$ cat config.mk
export PLATFORM = asap7
export DESIGN_NAME = apb_bus
export DESIGN_NICKNAME = d
export VERILOG_FILES = /design/src/rtl/apb_pkg.sv /design/src/rtl/apb_bus.sv
export SDC_FILE = /design/constraint.sdc
export NUM_CORES = 1
export LEC_CHECK = 0
export BUFFER_PORTS_ARGS = -buffer_cell BUFx4_ASAP7_75t_R
export CAP_MARGIN = 20
export CORE_MARGIN = 1
export CORE_UTILIZATION = 46
export CORNER = TC
export CTS_CLUSTER_DIAMETER = 50
export DETAILED_ROUTE_END_ITERATION = 7
export PLACE_DENSITY = 0.88
export SETUP_SLACK_MARGIN = 50.0
export SLEW_MARGIN = 30
export SYNTH_ARGS = -nofsm -noshare
export SYNTH_HDL_FRONTEND = slang
export SYNTH_SLANG_ARGS = --single-unit
export TNS_END_PERCENT = 20
$ cat constraint.sdc
# times in ps, capacitances in fF
create_clock -name PCLK -period 210 [get_ports PCLK]
set_clock_uncertainty 5 [all_clocks]
set_input_delay 42 -clock PCLK [delete_from_list [all_inputs] [get_ports PCLK]]
set_output_delay 42 -clock PCLK [all_outputs]
set_load 10 [all_outputs]
$ cat src/rtl/apb_pkg.sv
// Shared types and constants for the APB4 master bridge.
// Holds the bus-cycle state encoding and the PPROT attribute bit positions.
package apb_pkg;

  typedef enum logic [1:0] {
    IDLE   = 2'b00,
    SETUP  = 2'b01,
    ACCESS = 2'b10
  } apb_state_e;

  // PPROT[0]: privileged, PPROT[1]: non-secure, PPROT[2]: instruction fetch
  localparam logic [2:0] PROT_PRIVILEGED  = 3'b001;
  localparam logic [2:0] PROT_NONSECURE   = 3'b010;
  localparam logic [2:0] PROT_INSTRUCTION = 3'b100;

endpackage

$ cat src/rtl/apb_bus.sv
// APB4 master bridge: turns a local request plus Transfer strobe into SETUP/ACCESS
// bus cycles and returns read data and slave-error status of the last completion.
module apb_bus
  import apb_pkg::*;
#(
  parameter int DATA_WIDTH   = 32,
  parameter int ADDR_WIDTH   = 32,
  parameter int STROBE_WIDTH = 4,
  parameter int SLAVES_NUM   = 2
) (
  input  logic                    PCLK,
  input  logic                    PRESETn,
  input  logic [ADDR_WIDTH-1:0]   ADDR_in,
  input  logic [DATA_WIDTH-1:0]   DATA_in,
  input  logic [2:0]              PROT_in,
  input  logic [SLAVES_NUM-1:0]   SEL_in,
  input  logic [STROBE_WIDTH-1:0] STROB_in,
  input  logic                    WRITE_in,
  input  logic                    Transfer,
  input  logic [DATA_WIDTH-1:0]   PRDATA,
  input  logic                    PREADY,
  input  logic                    PSLVERR,
  output logic [DATA_WIDTH-1:0]   DATA_out,
  output logic                    SLVERR_out,
  output logic [ADDR_WIDTH-1:0]   PADDR,
  output logic                    PWRITE,
  output logic [DATA_WIDTH-1:0]   PWDATA,
  output logic [STROBE_WIDTH-1:0] PSTRB,
  output logic [2:0]              PPROT,
  output logic [SLAVES_NUM-1:0]   PSEL,
  output logic                    PENABLE
);

  apb_state_e state_reg, state_next;

  logic [ADDR_WIDTH-1:0]   addr_reg;
  logic [DATA_WIDTH-1:0]   data_reg;
  logic [2:0]              prot_reg;
  logic [SLAVES_NUM-1:0]   sel_reg;
  logic [STROBE_WIDTH-1:0] strb_reg;
  logic                    write_reg;

  logic [DATA_WIDTH-1:0]   rdata_reg;
  logic                    slverr_reg;

  logic req_valid;
  logic complete;
  logic capture_en;

  assign req_valid  = Transfer && (SEL_in != '0);
  assign complete   = (state_reg == ACCESS) && PREADY;
  // Capture happens on exactly the edges that land in SETUP.
  assign capture_en = req_valid && ((state_reg == IDLE) || complete);

  always_ff @(posedge PCLK or negedge PRESETn) begin
    if (!PRESETn) begin
      state_reg <= IDLE;
    end else begin
      state_reg <= state_next;
    end
  end

  always_comb begin
    state_next = state_reg;
    PSEL       = '0;
    PENABLE    = 1'b0;
    case (state_reg)
      IDLE: begin
        if (req_valid) begin
          state_next = SETUP;
        end
      end
      SETUP: begin
        PSEL       = sel_reg;
        state_next = ACCESS;
      end
      ACCESS: begin
        PSEL    = sel_reg;
        PENABLE = 1'b1;
        if (PREADY) begin
          state_next = req_valid ? SETUP : IDLE;
        end
      end
      default: begin
        state_next = IDLE;
      end
    endcase
  end

  always_ff @(posedge PCLK or negedge PRESETn) begin
    if (!PRESETn) begin
      addr_reg  <= '0;
      data_reg  <= '0;
      prot_reg  <= '0;
      sel_reg   <= '0;
      strb_reg  <= '0;
      write_reg <= 1'b0;
    end else if (capture_en) begin
      addr_reg  <= ADDR_in;
      data_reg  <= DATA_in;
      prot_reg  <= PROT_in;
      sel_reg   <= SEL_in;
      strb_reg  <= STROB_in;
      write_reg <= WRITE_in;
    end
  end

  // Completion results persist until the next completion; writes keep old read data.
  always_ff @(posedge PCLK or negedge PRESETn) begin
    if (!PRESETn) begin
      rdata_reg  <= '0;
      slverr_reg <= 1'b0;
    end else if (complete) begin
      slverr_reg <= PSLVERR;
      if (!write_reg) begin
        rdata_reg <= PRDATA;
      end
    end
  end

  assign PADDR      = addr_reg;
  assign PWRITE     = write_reg;
  assign PPROT      = prot_reg;
  assign PWDATA     = write_reg ? data_reg : '0;
  assign PSTRB      = write_reg ? strb_reg : '0;
  assign DATA_out   = rdata_reg;
  assign SLVERR_out = slverr_reg;

endmodule

==> metrics.md, run 1 <==
| Metric | Value |
|---|---|
| Hold/Removal Path Class | `input pin to async pin` |
| Die width | `14.79 microns` |
| Critical Path Start | `PWRITE` |
| Vias in the first global route | `6518` |
| Failing checks | `negative setup slack` |
| Most numerous cell in the Yosys netlist | `DFFASRHQNx1` |
| Yosys top cell by area | `DFFASRHQNx1` |
| H-Tree Depth | `3` |
| GP Congestion | `0.5736` |
| Final nets | `1026` |
| Final Setup Violations | `214` |
| Capturing point of the worst reg2reg path | `strb_reg[1]` |
| Yosys Warn Count | `1` |
| Routed M4 length | `218 microns` |
| I/O pins | `219` |
| Status | `complete, but fails checks` |
| Final ANT Viol Nets | `0` |
| R2R Setup Slk | `-48 ps` |
| Post-detail-place hpwl | `1458 microns` |
| CP max-delay cell | `DFFASRHQNx1` |
| Critical path required time | `163 ps` |
| Core area | `161.7 sq um` |
| Total GRT Usage | `11.97%` |
| CTS tree | `done` |
| Clk sinks | `109` |
| Leak Pwr | `0.1049 uW` |
| CP Class | `register to primary output` |
| Min Clock Period, post-route | `283.9 ps` |
| CP Capture Type | `primary output` |
| Maximum vdd drop | `9.439 mV` |
| Worst Tran Pin Value | `77.60 ps` |
| Main synth FF type | `DFFASRHQNx1` |
| DRC viols | `0` |
| M2 wire length | `600 microns` |
| Crit-path max FO | `8` |
| Synth Instances | `487` |
| Critical Path, Cell by Cell | `BUFx6f > BUFx12f > NOR2x2 > BUFx6f` |
| Global route overflow | `0` |
| Synthesized flop and latch total | `109` |
| Critical Path Max Stage Delay | `69 ps` |
| Pre-antenna DRT Iters | `4` |
| Initial drt markers | `198` |
| Clock latency on the worst-skew pair | `65 ps` |
| Finished Cell Area | `124.6 sq um` |
| Mapped Area | `75.20 sq um` |
| Pwr Total | `3280 uW` |
| Synth area leaders | `DFFASRHQNx1 (55%), AOI21x1 (11%), AO21x1 (8.4%), AND5x1 (5.0%), AO21x2 (4.9%)` |
| Most common library cells after synthesis | `DFFASRHQNx1 (109), AOI21x1 (74), AO21x1 (72), INVx1 (72), NOR2x1 (38)` |
| Die footprint | `218.6 sq um` |
| RSZ-0062 raised after global routing | `yes` |
| Worst Hold Slack | `7.486 ps` |
| First-pass GRT wire length | `3271 microns` |
| Final wirelength | `2157 microns` |
| Place WS | `-15.63 ps` |
| CTS Buf Count | `9` |
| Post-route core utilization | `77.05%` |
| Max-cap violations | `0` |
| Wirelength per Cell | `2.127 microns` |
| Via count | `6545` |
| Worst setup margin | `-73.87 ps` |
| Num rows | `47` |
| Layout cell share with drive strength beyond 1 | `51.52%` |
| Power Dens Cells | `26330 nW/um^2` |
| Count of pins over their slew limit | `0` |
| Clk pin slew, worst setup/hold paths | `30 ps` |
| Worst EP arrival | `237 ps` |
| DP Area | `108.7 sq um` |
| Starting density of the core | `46.50%` |
| Via/cell ratio | `6.455` |
| DR WL M3 | `1172 microns` |
| I/O Buffers | `218` |
| Post-synthesis area per instance | `0.1544 sq um` |
| Antenna cells | `0` |
| Hold Fails Final Rpt | `0` |
| Crit share post-route | `135.2%` |
| Most used cell, CP | `BUFx6f` |
| Register area share after synthesis | `54.94%` |
| Synth top area share | `54.94%` |
| R2R depth | `6` |
| Slew HR | `75.75%` |
| Syn-to-layout area delta | `65.68%` |
| Clk root buf | `BUFx4` |
| Largest net degree at the start of global routing | `38` |
| Clock Tree Buf Depth | `2` |
| Reg2reg start | `state_reg[0]` |
| Fmax | `3523 MHz` |
| Unique cell type count in the Yosys netlist | `20` |
| Die Ht | `14.79 microns` |
| Ys async rst share | `100.0%` |
| Crit path launch type | `register` |
[metrics by stage]
| stage | std cells | TNS [ps] |
|---|---|---|
| 5_1_grt | 1014 | -9185 |
| 4_1_cts | 1007 | -6133 |
| 6_report | 1014 | -7724 |
| 2_1_floorplan | 595 | -2388 |
| 3_5_place_dp | 909 | -1315 |
| 3_3_place_gp | 909 | -1150 |
[how the worst max path moves through the flow]
stage	end	slack, ps
floorplan	data_reg[16]	-24
global placement	PSEL[0]	-14
detailed placement	PSEL[0]	-16
CTS	PSEL[0]	-72
global route	PWDATA[20]	-82
finish	PWDATA[20]	-74
[report_power, final]
part | total, uW | switching [uW] | internal (uW)
sequential | 963 | 155 | 808
clock | 352 | 195 | 158
combinational | 1960 | 1150 | 813
[worst max-delay path, delay by kind of cell, from the launching register on]
| kind | cells | cell delay, ps |
|---|---|---|
| buf+inv | 3 | 83 |
| simple gates | 1 | 13 |
| flops | 1 | 69 |
[what timing repair did]
| action | CTS | global route |
|---|---|---|
| gates resized for setup | 232 | 36 |
| setup buffers | 7 | 4 |
| setup endpoints to repair | 217 | 217 |
| hold buffers | 75 | 0 |
| gates cloned | 0 | 3 |
| hold endpoints to repair | 98 | 0 |
| pin swaps | 29 | 5 |
[layout by cell type, fill, tap and decap left out]
cell,n
BUFx2,76
AO21x1,72
NOR2x2,38
AO21x2,36
AND4x1,1
BUFx4,119
BUFx16f,2
AND2x4,1
TIEHIx1,109
OR4x1,1
INVx2,23
DFFASRHQNx1,109
AND5x1,32
OR3x1,1
BUFx8,2
OA211x2,1
BUFx4f,1
AND2x2,1
INVx3,4
AND2x6,1
INVx1,47
OR2x2,1
BUFx24,2
AOI21x1,74
XNOR2x2,1
BUFx3,27
BUFx6f,128
BUFx12f,7
BUFx10,3
[area by class of cell]
cell class	instances	area [sq um]
clock inverters	2	0.1458
tie cells	109	4.768
clock buffers	14	1.750
flip-flops and latches	109	41.32
inverters	72	3.543
repair buffers	353	41.39
well taps	94	2.741
multi-input cells	261	28.94
fillers	641	37.12
[cell families (layout without fill, tap and decap cells)]
group                     count (synthesis)  after routing  share of synthesized area (%)
xor gates and xnor gates                  1              1                         0.2133
AOI/OAI and AO/OA                       183            183                          24.89
buffers and inverters                   116            441                          9.577
DFF                                     109            109                          54.94
and+or+nand+nor                          77             77                          10.31
other                                     1            109                        0.05816
[per-layer routing]
metal / track usage (%) / part of all wire [%]
M7: 0 / 0
M2: 21.95 / 28
M4: 3.913 / 10
M3: 27.03 / 54
M5: 5.323 / 7.6
M6: 0 / 0
(Power assumes the default switching activity.)
==> run 2, diff against run 1 <==
--- a/config.mk
+++ b/config.mk
@@ -5,8 +5,10 @@
 export SDC_FILE = /design/constraint.sdc
 export NUM_CORES = 1
 export LEC_CHECK = 0
+export ABC_CLOCK_PERIOD_IN_PS = 210
 export BUFFER_PORTS_ARGS = -buffer_cell BUFx4_ASAP7_75t_R
 export CAP_MARGIN = 20
+export CORE_ASPECT_RATIO = 2
 export CORE_MARGIN = 1
 export CORE_UTILIZATION = 46
 export CORNER = TC
==> run 2 against run 1 <==
Against the previous run:
- via count rose by 3.7%
- first-iteration DRC count fell by 4.5%
- critical endpoint is now PWDATA[28]
- largest cell class unchanged
- combinational power barely moved
- design area rose by 0.92%
- worst hold slack got worse by 1.3 ps
- the run still ends with negative setup slack unresolved
==> metrics.md, run 2 (same netlist as run 1, synthesis figures left out) <==
| Metric | Value |
|---|---|
| Status | `complete, but fails checks` |
| Failing checks | `negative setup slack` |
| Critical path required time | `163 ps (about the same)` |
| Min Clock Period, post-route | `287.7 ps (+3.831 ps)` |
| Post-layout instance count excluding filler cells | `1055 (+4.0%)` |
| Core area | `159.7 sq um (-1.2%)` |
| Leak Pwr | `0.1049 uW (about the same)` |
| Most frequent cells in the layout | `BUFx6f (128), BUFx4 (120), DFFASRHQNx1 (109), TIEHIx1 (109), BUFx2 (76)` |
| Global route overflow | `0 (unchanged)` |
| CP Class | `register to primary output` |
| I/O Buffers | `218 (unchanged)` |
| DP Cell Count | `941 (+3.5%)` |
| Clock latency on the worst-skew pair | `67 ps (+2 ps)` |
| Layout cell share with drive strength beyond 1 | `51.46% (-0.059 points)` |
| RSZ-0062 raised after global routing | `yes` |
| Crit-path max FO | `6 (-2)` |
| Routed M4 length | `217 microns (-0.46%)` |
| GP Congestion | `0.6048 (+5.4%)` |
| Final wirelength | `2424 microns (+12%)` |
| Power Dens Cells | `26230 nW/um^2 (-0.38%)` |
| CP Capture Type | `primary output` |
| Fillers | `588 (-8.3%)` |
| Die Ht | `20.08 microns (+36%)` |
| Pwr Total | `3298 uW (+0.54%)` |
| Setup TNS | `-8980 ps (-1256 ps)` |
| Maximum vdd drop | `10.32 mV (+9.3%)` |
| Wirelength per Cell | `2.298 microns (+8.0%)` |
| Num rows | `66 (+40%)` |
| Fmax | `3476 MHz (-1.3%)` |
| Max-cap violations | `0 (unchanged)` |
| Hold Fails Final Rpt | `0 (unchanged)` |
| M2 wire length | `621 microns (+3.5%)` |
| Clock Tree Buf Depth | `2 (unchanged)` |
| Largest net degree at the start of global routing | `49 (+29%)` |
| DR WL M3 | `1372 microns (+17%)` |
| CTS tree | `done` |
| Hold/Removal Path Class | `input pin to register` |
| Final Setup Violations | `216 (+0.93%)` |
| Worst setup margin | `-77.70 ps (-3.831 ps)` |
| Syn-to-layout area delta | `67.21%` |
| Count of pins over their slew limit | `0 (unchanged)` |
| Worst EP arrival | `241 ps (+4 ps)` |
| Total GRT Usage | `13.01% (+1.0 points)` |
| CTS Buf Count | `9 (unchanged)` |
| Clk root buf | `BUFx4` |
| Pre-antenna DRT Iters | `4 (unchanged)` |
| Starting density of the core | `47.08% (+0.58 points)` |
| I/O pins | `219 (unchanged)` |
| Via/cell ratio | `6.436 (-0.29%)` |
| Slew HR | `72.70% (-3.1 points)` |
| Crit path launch type | `register` |
| Final nets | `1029 (+0.29%)` |
| Initial drt markers | `189 (-4.5%)` |
| Final ANT Viol Nets | `0 (unchanged)` |
| First-pass GRT wire length | `3589 microns (+9.7%)` |
| Antenna cells | `0 (unchanged)` |
| Worst Hold Slack | `6.151 ps (-1.335 ps)` |
| Die footprint | `221.7 sq um (+1.4%)` |
| Commonest non-fill, non-tap cell in the layout | `BUFx6f` |
| Via count | `6790 (+3.7%)` |
| Worst Tran Pin Value | `87.38 ps (+9.780 ps)` |
| Post-detail-place hpwl | `1643 microns (+13%)` |
| Clk sinks | `109 (unchanged)` |
| Die width | `11.04 microns (-25%)` |
| Top sig layer | `M5` |
| Crit share post-route | `137.0% (+1.8 points)` |
| Clk pin slew, worst setup/hold paths | `35 ps (+5 ps)` |
| DRC viols | `0 (unchanged)` |
| H-Tree Depth | `3 (unchanged)` |
| Vias in the first global route | `6677 (+2.4%)` |
-- run 2: changes by cell type in the layout (fill, tap and decap cells not counted), sizes merged --
cell	before	now
INV	74	76
BUF	367	368
-- run 2: layout make-up --
cell class	count	area [sq um]	area share, %
repair buffers	356	41.64	33.11
flip-flops and latches	109	41.32	32.86
multi-input cells	261	28.85	22.95
tie cells	109	4.768	3.791
well taps	132	3.849	3.061
inverters	72	3.587	2.852
clock buffers	12	1.371	1.090
clock inverters	4	0.3645	0.2899
-- run 2: per-stage QoR --
step / utilization [%] / cell area [sq um] / setup slack, ps
6_report: 78.72 / 125.8 / -77.70
5_1_grt: 78.72 / 125.8 / -86.84
4_1_cts: 77.38 / 123.6 / -77.70
3_5_place_dp: 68.24 / 109.0 / -18.43
3_3_place_gp: 68.24 / 109.0 / -12.05
2_1_floorplan: - / 82.93 / -24.27
-- run 2: timing repair --
item                                    CTS  global route
resized for setup                       248            32
setup buffers                            12             7
endpoints found under the hold margin    89             0
endpoints found under the setup margin  217           217
hold buffers                             75             0
gates cloned                              1             3
pin swaps                                 3             5
-- run 2: critical path, cell delays in order, from the launching register on --
cell	delay (ps)
DFFASRHQNx1	71
BUFx6f	29
BUFx6f	28
NOR2x1	15
BUFx6f	25
-- run 2: final timing paths --
kind / to / start / slack (ps) / depth (start not counted)
max: PWDATA[28] / PWRITE / -78 / 4
min: PADDR[21] / ADDR_in[21] / 6 / 3
max reg2reg: PADDR[30] / state_reg[1] / -57 / 7
min reg2reg: DATA_out[23] / DATA_out[23] / 66 / 2
max in group asynchronous: data_reg[18] / PRESETn / 150 / 3
min in group asynchronous: DATA_out[26] / PRESETn / 7 / 3
-- run 2: power breakdown --
part	switching, uW	internal, uW	total, uW
Combinational	1170	821	1990
Clock	209	128	338
Sequential	158	807	966
Total	1540	1760	3300
-- run 2: routing by layer --
| metal | track usage, % | vias up |
|---|---|---|
| M4 | 3.827 | 180 |
| M7 | 0 | - |
| M2 | 21.85 | 3660 |
| M6 | 0 | 0 |
| M1 | - | 2385 |
| M5 | 7.365 | 0 |
| M3 | 29.98 | 565 |
==> run 3, diff against run 2 <==
--- a/config.mk
+++ b/config.mk
@@ -9,12 +9,12 @@
 export BUFFER_PORTS_ARGS = -buffer_cell BUFx4_ASAP7_75t_R
 export CAP_MARGIN = 20
 export CORE_ASPECT_RATIO = 2
-export CORE_MARGIN = 1
 export CORE_UTILIZATION = 46
 export CORNER = TC
 export CTS_CLUSTER_DIAMETER = 50
 export DETAILED_ROUTE_END_ITERATION = 7
 export PLACE_DENSITY = 0.88
+export RECOVER_POWER = 25
 export SETUP_SLACK_MARGIN = 50.0
 export SLEW_MARGIN = 30
 export SYNTH_ARGS = -nofsm -noshare
==> run 3 against run 2 <==
Against the previous run:
- the flow still finishes with violations (negative setup slack)
- design area down 0.17%
- maximum frequency about the same
- sequential power about the same
- wire length up 0.17%
- cell count unchanged
- critical path type unchanged
- setup slack better by 0.097 ps
- combinational power about the same
- core utilization down 0.14 points
- register-to-register slack about the same
- critical path depth unchanged
- flip-flop and latch count unchanged
- die area unchanged
==> metrics.md, run 3 (same netlist as run 1, synthesis figures left out) <==
| Metric | Value |
|---|---|
| Die footprint | `221.7 sq um (unchanged)` |
| Slew HR | `29.97% (-43 points)` |
| Die width | `11.04 microns (unchanged)` |
| Fmax | `3477 MHz (about the same)` |
| Via count | `6783 (-0.10%)` |
| Final nets | `1029 (unchanged)` |
| FF+latch area | `41.32 sq um (unchanged)` |
| M2 Usage GRT | `21.85% (unchanged)` |
| CTS tree | `done` |
| Wirelength per Cell | `2.301 microns (+0.17%)` |
| I/O pins | `219 (unchanged)` |
| DP Cell Count | `941 (unchanged)` |
| Global route overflow | `0 (unchanged)` |
| CP Class | `register to primary output` |
| GRT Max-Usage Layer | `M3` |
| Fillers | `592 (+0.68%)` |
| Clk root buf | `BUFx4` |
| Pwr Total | `3297 uW (about the same)` |
| Clk pin slew, worst setup/hold paths | `35 ps (about the same)` |
| Clock latency on the worst-skew pair | `66 ps (about the same)` |
| Clock Tree Buf Depth | `2 (unchanged)` |
| First-pass GRT wire length | `3589 microns (unchanged)` |
| Starting density of the core | `47.08% (unchanged)` |
| Min Clock Period, post-route | `287.6 ps (-0.09700 ps)` |
| GR Util M3 | `29.98% (unchanged)` |
| Status | `complete, but fails checks` |
| Critical path required time | `163 ps (about the same)` |
| Worst Tran Pin Value | `224.1 ps (+136.7 ps)` |
| Largest net degree at the start of global routing | `49 (unchanged)` |
| Leak Pwr | `0.1045 uW (-0.39%)` |
| Failing checks | `negative setup slack` |
| Commonest non-fill, non-tap cell in the layout | `BUFx6f` |
| Final ANT Viol Nets | `0 (unchanged)` |
| Initial drt markers | `176 (-6.9%)` |
| DRC viols | `0 (unchanged)` |
| M4 GRT Util | `3.827% (unchanged)` |
| Count of pins over their slew limit | `0 (unchanged)` |
| Multi-input gate area | `28.85 sq um (unchanged)` |
| GP Congestion | `0.6048 (unchanged)` |
| Crit-path max FO | `6 (unchanged)` |
| Maximum vdd drop | `10.29 mV (-0.25%)` |
| Pre-antenna DRT Iters | `4 (unchanged)` |
| Total GRT Usage | `13.01% (unchanged)` |
| Layout cell share with drive strength beyond 1 | `51.46% (unchanged)` |
| Num rows | `66 (unchanged)` |
| Final wirelength | `2428 microns (+0.17%)` |
| Hold Fails Final Rpt | `0 (unchanged)` |
| Hold/Removal Path Class | `input pin to register` |
| Post-detail-place hpwl | `1643 microns (unchanged)` |
| Clk sinks | `109 (unchanged)` |
| R2R depth | `7 (unchanged)` |
| CTS Buf Count | `9 (unchanged)` |
| Power Dens Cells | `26260 nW/um^2 (+0.14%)` |
| Worst EP arrival | `241 ps (about the same)` |
| H-Tree Depth | `3 (unchanged)` |
| CP Capture Type | `primary output` |
| Crit share post-route | `137.0% (about the same)` |
| Via/cell ratio | `6.429 (-0.10%)` |
| Antenna cells | `0 (unchanged)` |
| I/O Buffers | `218 (unchanged)` |
| Hold Crit Depth | `3 (unchanged)` |
| Crit path launch type | `register` |
| Core area | `159.7 sq um (unchanged)` |
| RSZ-0062 raised after global routing | `yes` |
| Vias in the first global route | `6677 (unchanged)` |
| Die Ht | `20.08 microns (unchanged)` |
| Most frequent cells in the layout | `BUFx6f (127), BUFx4 (120), DFFASRHQNx1 (109), TIEHIx1 (109), BUFx2 (79)` |
| Syn-to-layout area delta | `66.92%` |
| Final Setup Violations | `216 (unchanged)` |
| Max-cap violations | `0 (unchanged)` |
| Worst setup margin | `-77.60 ps (+0.09700 ps)` |
| Post-layout instance count excluding filler cells | `1055 (unchanged)` |
[run 3: cell count changes in the layout (fill, tap and decap cells not counted)]
cell    previous run  this run
BUFx10             2         1
BUFx6f           128       127
BUFx3             27        26
BUFx2             76        79
[run 3: repair_timing]
action                                  in CTS  in global routing
endpoints found under the setup margin     217                217
endpoints found under the hold margin       89                  0
cloned                                       1                  3
setup buffers                               12                  7
resized for setup                          248                 32
hold buffers                                75                  0
pin swaps                                    3                  5
[run 3: final timing paths]
path | endpoint | slack [ps] | start
max in group asynchronous | data_reg[17] | 97 | PRESETn
max reg2reg | PADDR[30] | -57 | state_reg[1]
max | PWDATA[28] | -78 | PWRITE
min reg2reg | DATA_out[23] | 66 | DATA_out[23]
min in group asynchronous | data_reg[21] | 15 | PRESETn
min | PADDR[21] | 6 | ADDR_in[21]
[run 3: worst max-delay path, stage by stage (launching register included)]
cell and delay, ps:
DFFASRHQNx1 71, BUFx6f 29, BUFx6f 27, NOR2x1 16, BUFx6f 25
[run 3: power breakdown]
group	internal, uW	total, uW	leakage [uW]	switching (uW)
logic	819	1990	0.0838	1170
clock network	128	338	0.00212	209
registers	808	966	0.0186	158
[run 3: routing by layer]
| layer | up-vias | routed length, microns | share of wire [%] |
|---|---|---|---|
| M7 | - | 0 | 0 |
| M6 | 0 | 0 | 0 |
| M5 | 0 | 217 | 8.9 |
| M4 | 186 | 215 | 8.9 |
| M3 | 580 | 1380 | 57 |
| M2 | 3632 | 615 | 25 |
| M1 | 2385 | - | - |
[run 3: final cells by class]
type | instances | area share (%)
clock buffer | 12 | 1.092
tie | 109 | 3.798
tap | 132 | 3.066
timing repair buffer | 356 | 33.00
inverter | 72 | 2.857
sequential | 109 | 32.92
multi-input combinational | 261 | 22.98
clock inverter | 4 | 0.2904
[run 3: per-stage QoR]
step / util (%) / worst slack [ps] / instance area (sq um) / TNS, ps / hold slack, ps
after floorplan: - / -24.27 / 82.93 / -2388 / 15.84
after global placement: 68.24 / -12.05 / 109.0 / -912.8 / 45.90
after detailed placement: 68.24 / -18.43 / 109.0 / -1102 / 46.01
after CTS: 77.38 / -77.70 / 123.6 / -6692 / 6.833
after global routing: 78.59 / -86.84 / 125.5 / -10368 / 3.615
final: 78.59 / -77.60 / 125.5 / -8980 / 6.480
